## config.mk

```make
export PLATFORM = ihp-sg13g2
export DESIGN_NAME = result_display
export DESIGN_NICKNAME = d
export VERILOG_FILES = /design/src/rtl/result_display.sv
export SDC_FILE = /design/constraint.sdc
export NUM_CORES = 1
export LEC_CHECK = 0
export ABC_AREA = 1
export BUFFER_PORTS_ARGS = -buffer_cell sg13g2_buf_2
export CAP_MARGIN = 25
export CORE_MARGIN = 20
export CORE_UTILIZATION = 54
export CTS_BUF_LIST = sg13g2_buf_8
export DETAILED_ROUTE_END_ITERATION = 16
export GPL_ROUTABILITY_DRIVEN = 0
export PLACE_DENSITY = 0.79
export SYNTH_ARGS = -nofsm -noshare
export SYNTH_HDL_FRONTEND = slang
export SYNTH_SLANG_ARGS = --single-unit
```

## constraint.sdc

```tcl
create_clock -name CLK -period 1.5 [get_ports CLK]
set_input_delay 0.3 -clock CLK [delete_from_list [all_inputs] [get_ports CLK]]
set_output_delay 0.3 -clock CLK [all_outputs]
set_load 0.02 [all_outputs]
```

## src/rtl/result_display.sv

```systemverilog
// Binary-to-decimal result display: double-dabble converter
// feeding a registered, prescaled 4-digit common-anode scanner.
module result_display #(
  parameter int SCAN_DIV = 50000
) (
  input  logic        CLK,
  input  logic        RESET,
  input  logic [15:0] RESULT,
  input  logic        LOAD,
  output logic        BUSY,
  output logic [7:0]  SEG,
  output logic [3:0]  DIG
);

  localparam int PW = $clog2(SCAN_DIV);
  localparam logic [PW-1:0] PMAX = PW'(SCAN_DIV - 1);

  typedef enum logic {IDLE, CONV} state_t;

  state_t      state, state_n;
  logic [15:0] bin, bin_n;
  logic [19:0] bcd, bcd_n;
  logic [19:0] adj;
  logic [3:0]  cnt, cnt_n;
  logic [19:0] shown, shown_n;

  logic [PW-1:0] presc;
  logic [1:0]    idx;
  logic [3:0]    nib;
  logic          blank;
  logic          ovf;
  logic [7:0]    seg_n;
  logic [3:0]    dig_n;

  function automatic logic [7:0] seg7(input logic [3:0] d);
    logic [7:0] s;
    unique case (d)
      4'd0:    s = 8'hC0;
      4'd1:    s = 8'hF9;
      4'd2:    s = 8'hA4;
      4'd3:    s = 8'hB0;
      4'd4:    s = 8'h99;
      4'd5:    s = 8'h92;
      4'd6:    s = 8'h82;
      4'd7:    s = 8'hF8;
      4'd8:    s = 8'h80;
      4'd9:    s = 8'h90;
      default: s = 8'hFF;
    endcase
    return s;
  endfunction

  always_ff @(posedge CLK or negedge RESET) begin
    if (!RESET) begin
      state <= IDLE;
      bin   <= '0;
      bcd   <= '0;
      cnt   <= '0;
      shown <= '0;
    end else begin
      state <= state_n;
      bin   <= bin_n;
      bcd   <= bcd_n;
      cnt   <= cnt_n;
      shown <= shown_n;
    end
  end

  always_comb begin
    for (int i = 0; i < 5; i++) begin
      adj[4*i +: 4] = (bcd[4*i +: 4] >= 4'd5) ?
                      bcd[4*i +: 4] + 4'd3 :
                      bcd[4*i +: 4];
    end
  end

  always_comb begin
    state_n = state;
    bin_n   = bin;
    bcd_n   = bcd;
    cnt_n   = cnt;
    shown_n = shown;
    unique case (state)
      IDLE: begin
        if (LOAD) begin
          state_n = CONV;
          bin_n   = RESULT;
          bcd_n   = '0;
          cnt_n   = '0;
        end
      end
      CONV: begin
        bcd_n = {adj[18:0], bin[15]};
        bin_n = {bin[14:0], 1'b0};
        cnt_n = cnt + 4'd1;
        // Publish only the finished value so no partial digits show
        if (cnt == 4'd15) begin
          state_n = IDLE;
          shown_n = {adj[18:0], bin[15]};
        end
      end
      default: state_n = IDLE;
    endcase
  end

  assign BUSY = (state == CONV);

  always_ff @(posedge CLK or negedge RESET) begin
    if (!RESET) begin
      presc <= '0;
      idx   <= '0;
    end else if (presc == PMAX) begin
      presc <= '0;
      idx   <= idx + 2'd1;
    end else begin
      presc <= presc + 1'b1;
    end
  end

  assign ovf = (shown[19:16] != 4'd0);

  always_comb begin
    nib   = shown[3:0];
    blank = 1'b0;
    unique case (idx)
      2'd0: begin
        nib   = shown[3:0];
        blank = 1'b0;
      end
      2'd1: begin
        nib   = shown[7:4];
        blank = (shown[15:4] == 12'd0);
      end
      2'd2: begin
        nib   = shown[11:8];
        blank = (shown[15:8] == 8'd0);
      end
      2'd3: begin
        nib   = shown[15:12];
        blank = (shown[15:12] == 4'd0);
      end
      default: ;
    endcase
    seg_n = ovf   ? 8'h86 :
            blank ? 8'hFF : seg7(nib);
    dig_n = ~(4'b0001 << idx);
  end

  always_ff @(posedge CLK or negedge RESET) begin
    if (!RESET) begin
      SEG <= 8'hFF;
      DIG <= 4'hF;
    end else begin
      SEG <= seg_n;
      DIG <= dig_n;
    end
  end

endmodule

```

==> impl.org, run 1 <==
** Power
- Dividing total power by cell area gives a power density of 977.0 mW/mm2.
- Overall power after layout :: 8.206 mW
- Largest voltage drop on the vdd net :: 19.48 mV
- Leak :: 355.1 nW

** Timing
- Dividing the final minimum period by the clock period gives 93.32%.
- Relative slew slack :: 88.54%
- At the pin with the least slew margin, the transition time is 0.2873 ns.
- Final Hold Vio Count :: 0
- For the finished layout, the period the worst path requires is 1.400 ns.
- Setup violations remaining at the end of the flow were counted as 0.
- Layout Skew :: 0.009342 ns
- For the final routed database, the setup TNS stands at 0 ns.
- For this run, the top clock speed supported by timing is 714.4 MHz.
- The number of pins exceeding their max-slew limit in the final report was 0.
- Pins over their fanout limit :: 1
- Final-layout worst hold slack :: 0.2541 ns

** Detailed routing
- In the routed layout, each cell is associated on average with a via count of 6.013.
- Summing over every cut layer, the via total after detailed routing is 3139.
- DR WL/cell :: 21.40 um
- For this run, the detailed router's first-pass iteration total came to 4.
- After the first detailed-routing iteration, the DRC count stood at 183.
- In the routed design, unresolved DRC markers number 0.
- Wires add up to 11170 um.
- Number of antenna-violating nets in the routed design :: 0

** Logic synthesis
- Dominant cells by area after synthesis :: sg13g2_dfrbpq_1 59%, sg13g2_o21ai_1 6.6%, sg13g2_inv_1 5.5%
- Post-synthesis average cell area :: 16.95 um2
- Post-synth net total :: 460
- The largest total area in the synthesized netlist belongs to sg13g2_dfrbpq_1.
- The synthesized design devotes to its leading area cell type 58.98% of total area.
- Counting every instance in the synthesized netlist gives 441.
- Post-Syn Area :: 0.007475 mm2
- Number of warning messages in the yosys log :: 1
- Number of distinct library cells after synthesis :: 26
- Sequential elements use 58.98% of the synthesized area.
- Count of state elements after synthesis :: 90

** Floorplan
- Area of the placeable core :: 0.01328 mm2
- Number of placement rows :: 30
- Ports placed on the boundary :: 32
- Starting density of the core :: 56.28%
- Die Area :: 0.02486 mm2
- Well-tap cell count :: 0
- Horizontal die dimension :: 157.7 um
- Vert. Die Dim :: 157.7 um

** Global route
- Entering global routing, the biggest net connects 17 pins.
- The first global-routing pass estimated 18360 um of wire.
- GRT Resource Usage Total :: 6.359%
- Residual overflow from global routing :: 0
- The initial antenna violation count came to 0.
- The via count of the first global-routing pass was 3239.

** Worst setup path
- Cell family with the largest share of critical-path delay :: simple AND/OR/NAND/NOR gates
- Count of buffering cells on the critical path with inverters included :: 3
- On the critical path, the stage with the largest delay is an instance of sg13g2_dfrbpq_1.
- Required time worst endpoint :: 1.60 ns
- Walking the worst path, the cells encountered are inv_1 -> nor2_1 -> inv_1 -> o21ai_1 -> inv_1 -> nand2_1 -> nand2_1 -> and2_1 -> o21ai_1 -> a21oi_1.
- Maximum fanout count along the critical path :: 7
- The critical path in this run is classified as register to register.
- Most frequent CP cell :: sg13g2_inv_1
- STA classifies the critical path endpoint as a register.
- Critical path startpoint category :: register
- In this design, the stage delay of the slowest critical-path cell is 0.24 ns.
- At the worst endpoint, the arrival time is 1.50 ns.

** Status
- Outcome :: complete, but fails checks
- The final reports fail on max-fanout violations.

** Clocking
- Clock tree from TritonCTS :: built
- Number of CTS-inserted buffers :: 17
- Clock network latency to the later pin of the worst-skew pair :: 0.23 ns
- Number of levels the H-tree was split into :: 4
- The longest clock path from root to sink contains 2 buffers.
- In this run the clock root is driven by a sg13g2_buf_8.
- Clock-pin slew was measured on the worst setup and hold paths at 0.03 ns.
- Counting every sink on the clock net gives 90.

** Place
- In this run the cell area measured after placement is 0.007953 mm2.
- HPWL Detailed :: 8698 um
- Count of input and output buffers :: 30

** Min path
- Worst Hold Class :: input port to register

** Run
- Max-cap violation count :: 0

** Final layout
- Proportion of layout cells with a drive suffix above 1 :: 11.49%
- Post-route cell area :: 0.008399 mm2
- For this run, the post-layout net count is 537.
- Layout overhead on the synthesized area :: 12.35%
- Count of filler cells inserted in the layout :: 657
- Number of diodes :: 0
- Cells fill 63.24% of the core in the end.
==> cell usage after synthesis (all sizes together) <==
cell type,count
nor4,4
nand3,7
tiehi,1
and2,4
xnor2,14
buf,14
dfrbpq,90
inv,75
a21o,2
a21oi,19
nand4,1
nor3,26
o21ai,54
nand3b,3
a221oi,15
mux2,9
nor2,32
nand2b,2
nand2,53
xor2,3
nor2b,5
a22oi,8
==> metal layers <==
layer   vias to the layer above  routed length [um]  global-route usage (%)  share of wire (%)
Metal4                        2                 182                       0                1.6
Metal3                       53                4975                   10.47                 45
Metal5                        -                  12                       0               0.11
Metal2                     1390                6002                   15.54                 54
Metal1                     1694                   -                       -                  -
==> stage by stage <==
| step | setup WS [ns] | instances |
|---|---|---|
| 3_3_place_gp | 0.2519 | 498 |
| 2_1_floorplan | 0.08742 | 441 |
| 5_1_grt | -0.005446 | 522 |
| 6_report | 0.1001 | 522 |
| 3_5_place_dp | 0.1498 | 498 |
| 4_1_cts | 0.1397 | 521 |
==> cells in the final DEF, fill, tap and decap left out <==
| cell | n |
|---|---|
| sg13g2_a21o_1 | 2 |
| sg13g2_a21oi_1 | 18 |
| sg13g2_a21oi_2 | 1 |
| sg13g2_a221oi_1 | 15 |
| sg13g2_a22oi_1 | 8 |
| sg13g2_and2_1 | 4 |
| sg13g2_buf_1 | 37 |
| sg13g2_buf_2 | 35 |
| sg13g2_buf_8 | 17 |
| sg13g2_dfrbpq_1 | 90 |
| sg13g2_inv_1 | 81 |
| sg13g2_mux2_1 | 9 |
| sg13g2_nand2_1 | 51 |
| sg13g2_nand2_2 | 2 |
| sg13g2_nand2b_1 | 1 |
| sg13g2_nand2b_2 | 1 |
| sg13g2_nand3_1 | 7 |
| sg13g2_nand3b_1 | 3 |
| sg13g2_nand4_1 | 1 |
| sg13g2_nor2_1 | 32 |
| sg13g2_nor2b_1 | 4 |
| sg13g2_nor2b_2 | 1 |
| sg13g2_nor3_1 | 23 |
| sg13g2_nor3_2 | 3 |
| sg13g2_nor4_1 | 4 |
| sg13g2_o21ai_1 | 54 |
| sg13g2_tiehi | 1 |
| sg13g2_xnor2_1 | 14 |
| sg13g2_xor2_1 | 3 |
==> report_power, final <==
group          switching, mW  internal [mW]
logic                   1.22          0.819
registers              0.314           4.44
clock network          0.573          0.836
total                   2.11           6.10
==> worst paths after layout <==
check | cells past startpoint | from | endpoint | slack [ns]
min in group asynchronous | 1 | RESET | DIG[2] | 0.33
worst min register to register | 1 | presc[0] | presc[0] | 0.28
worst max register to register | 10 | idx[1] | SEG[3] | 0.10
worst min-delay path | 3 | RESULT[0] | bin[0] | 0.25
max in group asynchronous | 3 | RESET | bin[14] | 0.71
worst max-delay path | 10 | idx[1] | SEG[3] | 0.10
==> logic make-up after synthesis <==
family,synth area share [%]
compound gates,13.27
xor+xnor,3.301
buf+inv,6.821
flops,58.98
mux,2.185
other cells,0.09709
simple gates,15.34
==> what timing repair did <==
action | 4_1_cts | 5_1_grt
setup buffers | 0 | 1
hold buffers | 0 | 0
gates resized for setup | 0 | 1
endpoints found under the hold margin | 0 | 0
setup endpoints to repair | 0 | 2
==> worst register-to-register path, stage by stage (launching register included) <==
cell and delay [ns]:
sg13g2_dfrbpq_1 0.24, sg13g2_inv_1 0.05, sg13g2_nor2_1 0.23, sg13g2_inv_1 0.08, sg13g2_o21ai_1 0.15, sg13g2_inv_1 0.13, sg13g2_nand2_1 0.09, sg13g2_nand2_1 0.06
sg13g2_and2_1 0.10, sg13g2_o21ai_1 0.06, sg13g2_a21oi_1 0.08
==> state kept, by name (all words and copies together) (netlist names) <==
name   flops
BUSY       1
SEG        7
bin       16
shown     20
cnt        4
bcd       20
presc     16
DIG        4
idx        2
==> area by class of cell <==
class / instances / area [um2] / area share, %
Clock buffer: 17 / 401.0 / 4.774
Tie cell: 1 / 7.258 / 0.08641
Timing Repair Buffer: 72 / 586.1 / 6.978
Multi-Input combinational cell: 261 / 2555 / 30.42
Sequential cell: 90 / 4409 / 52.50
Inverter: 75 / 408.2 / 4.861
Clock inverter: 6 / 32.66 / 0.3889
Note: power is estimated with default switching activity, not from simulation.
==> inputs of run 2 (changes only) <==
--- a/config.mk
+++ b/config.mk
@@ -5,11 +5,10 @@
 export SDC_FILE = /design/constraint.sdc
 export NUM_CORES = 1
 export LEC_CHECK = 0
-export ABC_AREA = 1
 export BUFFER_PORTS_ARGS = -buffer_cell sg13g2_buf_2
 export CAP_MARGIN = 25
 export CORE_MARGIN = 20
-export CORE_UTILIZATION = 54
+export CORE_UTILIZATION = 55
 export CTS_BUF_LIST = sg13g2_buf_8
 export DETAILED_ROUTE_END_ITERATION = 16
 export GPL_ROUTABILITY_DRIVEN = 0
==> impl.org, run 2 <==
** Status
- The run finished, with violations left.
- Failing checks :: max-fanout violations

** Logic synthesis
- Post-synthesis average cell area :: 17.14 um2
- The share of the Yosys chip area taken by registers is 54.61%.
- Dominant cell type by area after synthesis :: sg13g2_dfrbpq_1
- Number of distinct library cells after synthesis :: 26
- Counting every net in the synthesized netlist gives 490.
- The top cell type by area accounts for 54.61% of the synthesized area.
- sg13g2_dfrbpq_1 is the most common cell in the netlist.
- By area the synthesized netlist is led by sg13g2_dfrbpq_1 55%, sg13g2_o21ai_1 7.1%, sg13g2_nand2_1 6.2%.
- In the synthesized netlist the dominant register cell turns out to be sg13g2_dfrbpq_1.
- Synthesized instance count :: 471
- After synthesis the netlist holds a flip-flop and latch count of 90.
- The cell area that synthesis handed to floorplanning was 0.008074 mm2.
- The commonest cells after synthesis are 90 x sg13g2_dfrbpq_1, 69 x sg13g2_nand2_1, 63 x sg13g2_o21ai_1, 34 x sg13g2_buf_1, 31 x sg13g2_nand2b_1.
- For this run, the number of Yosys warnings is 1.

** Floorplan
- For this configuration, the core starts out at a cell density of 56.96%.
- In this run the standard cell core region covers 0.01417 mm2.
- The die is 161.2 um wide.
- Die Area :: 0.02597 mm2
- Well-tap cell count :: 0
- Number of placement rows :: 31
- Ports placed on the boundary :: 32
- Vert. Die Dim :: 161.2 um

** Worst setup path
- For this run, the slowest stage of the critical path takes 0.23 ns.
- Cell family with the largest share of critical-path delay :: buffers and inverters
- Critical R2R Capture :: presc[15]
- In this run the register-to-register setup slack is 0.19 ns.
- Count of buffering cells on the critical path with inverters included :: 4
- Worst Path Class, Setup :: register to output pin
- Along the worst path, the maximum fanout reaches 8.
- Cells along the critical path :: buf_1 -> buf_1 -> buf_1 -> buf_2
- STA classifies the critical path startpoint as a register.
- For the worst setup path, the data required time is 1.20 ns.
- The most numerous cell type found on the critical path is sg13g2_buf_1.
- The worst register-to-register path has a depth of 5.
- STA classifies the critical path endpoint as an output pin.
- Data arrival time of the worst path :: 1.09 ns
- R2R Path Start :: presc[0]
- Slowest cell on the critical path :: sg13g2_dfrbpq_1

** Clocking
- Clock sink count :: 90
- The H-tree was split into 4 levels.
- # resized after CTS :: 0
- Number of CTS-inserted buffers :: 17
- After clock tree synthesis, the clock-pin slew on the worst setup and hold paths is 0.03 ns.
- The clock reaches the later pin of the worst-skew pair after 0.23 ns.
- Post-CTS setup buffers :: 0
- Clock tree from TritonCTS :: built
- Clock tree root buffer cell :: sg13g2_buf_8
- The clock passes through at most 2 buffers.
- Hold bufs inserted after CTS :: 0

** Timing
- Final min period :: 1.386 ns
- Across all setup checks in the final design, the least slack found is 0.1142 ns.
- Pins over their fanout limit :: 1
- Based on the critical path, the design can be clocked at up to 721.6 MHz.
- Final-layout worst hold slack :: 0.2484 ns
- The number of pins exceeding their max-slew limit in the final report was 0.
- Setup TNS after final layout :: 0 ns
- Clock skew on the completed layout was measured at 0.003576 ns.
- The number of hold violations in the final report was 0.
- Slew at the pin closest to its max-slew limit :: 0.3193 ns
- The final critical path takes up 92.39% of the cycle.
- Setup repair after global routing left no endpoint under its margin.
- The worst pin sits at a relative slew slack of 87.27%.
- Setup violations remaining at the end of the flow were counted as 0.

** Detailed routing
- The detailed router placed 3152 vias in this run.
- Pre-antenna DRT Iters :: 4
- Once detail routing completed, the nets flagged for antenna violations numbered 0.
- The detailed router finished its first iteration with 171 violations.
- In the routed layout, each cell is associated on average with a via count of 5.892.
- Detailed routing placed a total of 4863 um of wire on Metal3.
- After detailed routing, the number of remaining DRC violations is 0.
- The final layout contains routed wiring with a total length of 11370 um.
- Metal2 WL :: 6273 um
- Wire segments on Metal4 add up to 237 um in the final route.
- DR WL/cell :: 21.26 um

** Final layout
- For this run, the post-layout net count is 550.
- Of the cells placed in the final design, the portion with a size suffix greater than 1 is 10.09%.
- 0 antenna diodes ended up in the layout.
- Cell Count, Final, Fillers Out :: 535
- Layout overhead on the synthesized area :: 10.04%
- The layout has 693 filler cells.
- Highest-count cells in the layout ignoring fill and taps :: 90 x sg13g2_dfrbpq_1, 69 x sg13g2_nand2_1, 63 x sg13g2_o21ai_1
- In the final layout, the registers with the most flip-flops are bcd: 20 flops, shown: 20 flops.
- Post-route cell area :: 0.008885 mm2
- Commonest non-fill, non-tap cell in the layout :: sg13g2_dfrbpq_1

** Place
- Counting tap cells, the placed design contains a total of 512 instances.
- The HPWL after detailed placement is 8499 um.
- Pre-CTS WS :: 0.1970 ns
- Count of input and output buffers :: 30
- Area of placed instances :: 0.008451 mm2

** Min path
- In this run the most critical hold path is launched from RESULT[0].
- The path with the worst hold slack has its endpoint at bin[0].
- Worst Hold Class :: input port to register
- Counting instances, the worst hold path has a depth of 3.

** Run
- Across the run, the number of max-cap violations was 0.

** Power
- Summed over all cells, the static leakage comes to 384.0 nW.
- Largest voltage drop on the vdd net :: 24.27 mV
- In this run the power density over the cells is 885.5 mW/mm2.

** Global route
- The initial antenna violation count is 0.
- GRT Resource Usage Total :: 6.334%
- The total overflow left after global routing is 0.
- Global-route wire length before repair :: 19230 um
- Largest net degree at the start of global routing :: 17
- Via count of the first global-routing pass :: 3239
==> run 2: per-stage QoR <==
stage | util [%] | power [mW]
global route | 62.69 | 8.307
CTS | 62.69 | 7.915
floorplan | - | 5.998
detailed placement | 59.63 | 6.472
global placement | 59.63 | 6.373
finish | 62.69 | 7.868
==> run 2: layout make-up <==
type	count	area (um2)	share of cell area (%)
Timing Repair Buffer	78	651.4	7.331
Tie cell	1	7.258	0.08168
Clock buffer	17	401.0	4.513
Clock inverter	6	32.66	0.3676
Sequential cell	90	4409	49.62
Multi-Input combinational cell	320	3259	36.68
Inverter	23	125.2	1.409
==> run 2: cells by family (layout without fill, tap and decap cells) <==
group,Yosys count,after routing,synth area share (%)
buf+inv,60,124,4.944
mux,28,28,7.281
other cells,1,1,0.08989
compound gates,93,93,10.67
simple gates,174,174,17.91
xor+xnor,25,25,4.495
flops,90,90,54.61
==> run 2: worst max path at each step <==
stage / from / to / cells past startpoint
after floorplan: presc[0] / presc[15] / 5
after global placement: presc[0] / presc[15] / 5
after detailed placement: presc[0] / presc[15] / 5
after CTS: BUSY / BUSY / 4
after global routing: BUSY / BUSY / 4
final: BUSY / BUSY / 4
==> run 2: worst reg2reg max path: stages, from the launching register on <==
cell	delay (ns)
sg13g2_dfrbpq_1	0.24
sg13g2_nand4_1	0.23
sg13g2_nor4_2	0.26
sg13g2_nand4_1	0.20
sg13g2_or2_1	0.14
sg13g2_mux2_1	0.13
==> run 2: power by group <==
part           total (mW)  internal [mW]  switching [mW]
Combinational        1.82          0.887           0.936
Clock                1.42          0.836           0.585
Sequential           4.62           4.23           0.392
Total                7.87           5.96            1.91
==> run 2: per-layer routing <==
layer   vias up  share of wire (%)  track usage, %
Metal2     1351                 55           16.18
Metal1     1753                  -               -
Metal3       48                 43           9.901
Metal4        0                2.1               0
Metal5        -                  0               0
==> inputs of run 3 (changes only) <==
==> config.mk (replaced) <==
export PLATFORM = ihp-sg13g2
export DESIGN_NAME = result_display
export DESIGN_NICKNAME = d
export VERILOG_FILES = /design/src/rtl/result_display.sv
export SDC_FILE = /design/constraint.sdc
export NUM_CORES = 1
export LEC_CHECK = 0
export ABC_AREA = 1
export BUFFER_PORTS_ARGS = -buffer_cell sg13g2_buf_2
export CAP_MARGIN = 25
export CORE_MARGIN = 20
export CORE_UTILIZATION = 53
export DETAILED_ROUTE_END_ITERATION = 16
export GPL_ROUTABILITY_DRIVEN = 0
export PLACE_DENSITY = 0.77
export SYNTH_ARGS = -nofsm -noshare
export SYNTH_HDL_FRONTEND = slang
export SYNTH_SLANG_ARGS = --single-unit
==> impl.org, run 3 (synthesized netlist as in run 1, its figures left out) <==
** Run
- Across the run, the number of max-cap violations was 0.

** Power
- Part of the power in registers :: 58.0%
- Power density over cell area :: 967.9 mW/mm2
- The share of total power dissipated in the clock network is 16.9%.
- The internal portion of the total power is 6.077 mW.
- Leak :: 356.9 nW
- In this run switching power makes up 25.84% of total power.
- Overall power after layout :: 8.194 mW
- Proportion of power drawn by combinational gates :: 25.1%
- In this run the power spent charging and discharging nets is 2.117 mW.
- The worst-case IR drop observed on VDD is 10.02 mV.

** Timing
- Derived from the worst setup path, the maximum achievable clock frequency is 717.5 MHz.
- Pins over their fanout limit :: 1
- Final min period :: 1.394 ns
- The number of pins exceeding their max-slew limit in the final report is 0.
- Relative slew slack :: 89.09%
- The number of hold violations in the final report was 0.
- Of the available clock period, the critical path in the final layout requires 92.91%.
- Setup violations remaining at the end of the flow were counted as 0.
- Clock skew on the completed layout was measured at 0.004060 ns.
- For the pin with the worst max-slew slack, the measured transition is 0.2736 ns.

** Worst setup path
- STA puts the critical path data arrival time at 1.61 ns.
- By instance count, the cell type seen most on the critical path is sg13g2_nor3_2.
- Sort of element at the end of the critical path :: register
- At the worst endpoint, the required time is 1.71 ns.
- Count of cells along the worst register-to-register path :: 9
- R2R Setup Slk :: 0.11 ns
- On the worst path, the slowest cell contributes a delay of 0.20 ns.
- On the critical path, the stage with the largest delay is an instance of sg13g2_dfrbpq_1.
- Cells along the critical path :: nand2_2 -> nor3_2 -> nand4_1 -> nor3_2 -> nand3_1 -> nor3_2 -> nand2_2 -> nand2b_2 -> nor2b_2
- Critical path startpoint category :: register
- Worst Path Class, Setup :: register to register
- In this run the worst path has a maximum fanout of 4.

** Detailed routing
- Pre-antenna DRT Iters :: 6
- Metal2 WL :: 6088 um
- Initial drt markers :: 145
- Routed via count divided by cell count :: 6.028
- Metal4 WL post-DR :: 329 um
- The final layout contains routed wiring with a total length of 11430 um.
- DR top layer :: Metal4
- Metal3 WL :: 5014 um
- After detailed routing, the average wire length per cell comes to 21.41 um.
- Total via count after detailed routing :: 3219
- In the routed design, unresolved DRC markers number 0.
- The detail route stage leaves a number of antenna-violating nets equal to 0.

** Clocking
- The later pin in the worst-skew pair is clocked with a latency of 0.33 ns.
- The H-tree was split into 4 levels.
- Hold repair after CTS inserted 0 buffers.
- Number of CTS-inserted buffers :: 17
- TritonCTS built the clock tree.
- Clock transition at path regs :: 0.03 ns
- Max Root-Sink Buffers :: 2
- Clock tree root buffer cell :: sg13g2_buf_4
- For this design, the sink count on the clock tree is 90.

** Floorplan
- The die covers 0.02520 mm2.
- Tap insertion was completed with 0 tapcells.
- Number of placement rows :: 30
- Pin placement for this block handled 32 I/O pins.
- Measured along the y axis, the die boundary spans 158.8 um.
- In this run the horizontal extent of the chip is 158.8 um.
- The total area inside the core boundary comes to 0.01344 mm2.
- Starting density of the core :: 55.60%

** Global route
- Global-route wire length before repair :: 18830 um
- Largest net degree at the start of global routing :: 17
- Via count of the first global-routing pass :: 3175
- GRT Resource Usage Total :: 6.351%
- The initial antenna violation count is 0.
- Residual overflow from global routing :: 0

** Final layout
- Final net count :: 549
- In the final layout, flip-flops and latches occupy 0.004411 mm2.
- The multi-input combinational cells in the finished layout cover a total of 0.002549 mm2.
- Proportion of layout cells with a drive suffix above 1 :: 10.49%
- Commonest non-fill, non-tap cell in the layout :: sg13g2_dfrbpq_1
- In the final layout, the registers with the most flip-flops are bcd: 20 flops, shown: 20 flops.
- Highest-count cells in the layout ignoring fill and taps :: 89 x sg13g2_dfrbpq_1, 81 x sg13g2_inv_1, 54 x sg13g2_o21ai_1
- With fillers left out, the area of the finished cells amounts to 0.008466 mm2.
- 0 antenna diodes ended up in the layout.
- Layout overhead on the synthesized area :: 13.25%
- Fill cells in the final layout number 687.

** Min path
- Worst Hold Class :: input port to register
- Counting instances, the worst hold path has a depth of 3.

** Status
- The run finished, with violations left.
- Failing checks :: max-fanout violations

** Place
- HPWL Detailed :: 8720 um
- Area of placed instances :: 0.007953 mm2
- Count of input and output buffers :: 30
## run 3: cell types whose count changed in the layout (fill, tap and decap cells not counted), sizes merged, moves of 5 or more
| cell | previous run | this run |
|---|---|---|
| mux2 | 24 | 9 |
| buf | 95 | 101 |
| inv | 29 | 81 |
| nand2b | 31 | 2 |
| nor2b | 19 | 5 |
| nor3 | 2 | 26 |
| nand2 | 69 | 53 |
| xor2 | 8 | 3 |
| a221oi | 0 | 15 |
| o21ai | 63 | 54 |
## run 3: metrics by stage
stage	hold slack [ns]	setup TNS, ns	setup WS [ns]	instances	utilization [%]
2_1_floorplan	0.2578	0	0.08742	441	-
3_3_place_gp	0.2685	0	0.1728	499	59.15
3_5_place_dp	0.2749	0	0.09074	499	59.15
4_1_cts	0.1239	0	0.06265	522	62.31
5_1_grt	0.1137	-0.02304	-0.01463	534	62.97
6_report	0.1400	0	0.1063	534	62.97
## run 3: layer usage
layer,track usage [%],up-vias
Metal3,9.747,78
Metal5,0,-
Metal2,16.45,1425
Metal1,-,1716
Metal4,0,0
## run 3: repair_timing
action | 4_1_cts | 5_1_grt
gates resized for setup | 0 | 1
setup endpoints to repair | 0 | 3
setup buffers | 0 | 12
## run 3: worst paths after layout
path,to,from
worst min-delay path,bin[0],RESULT[0]
min in group asynchronous,shown[15],RESET
worst min register to register,presc[0],presc[0]
worst max-delay path,presc[15],presc[1]
worst max register to register,presc[15],presc[1]
max in group asynchronous,presc[8],RESET
## run 3: power by group through the flow
stage	Clock (mW)	Sequential, mW	Combinational, mW
after floorplan	0	4.69	1.51
after global placement	0	4.76	1.94
after detailed placement	0	4.79	2.04
after CTS	1.42	4.75	2.05
after global routing	1.50	4.82	2.33
final	1.38	4.76	2.05
## run 3: cell type report
cell class	instances	share of cell area, %
multi-input combinational	261	30.11
clock inverter	6	0.3858
timing repair buffer	84	7.865
clock buffer	17	4.629
tie	1	0.08573
inverter	75	4.822
sequential	90	52.10
## run 3: worst max-delay path: cells and delay by family (launching register included)
family        cells  cell delay (ns)
flops             1             0.20
simple gates      9             1.07
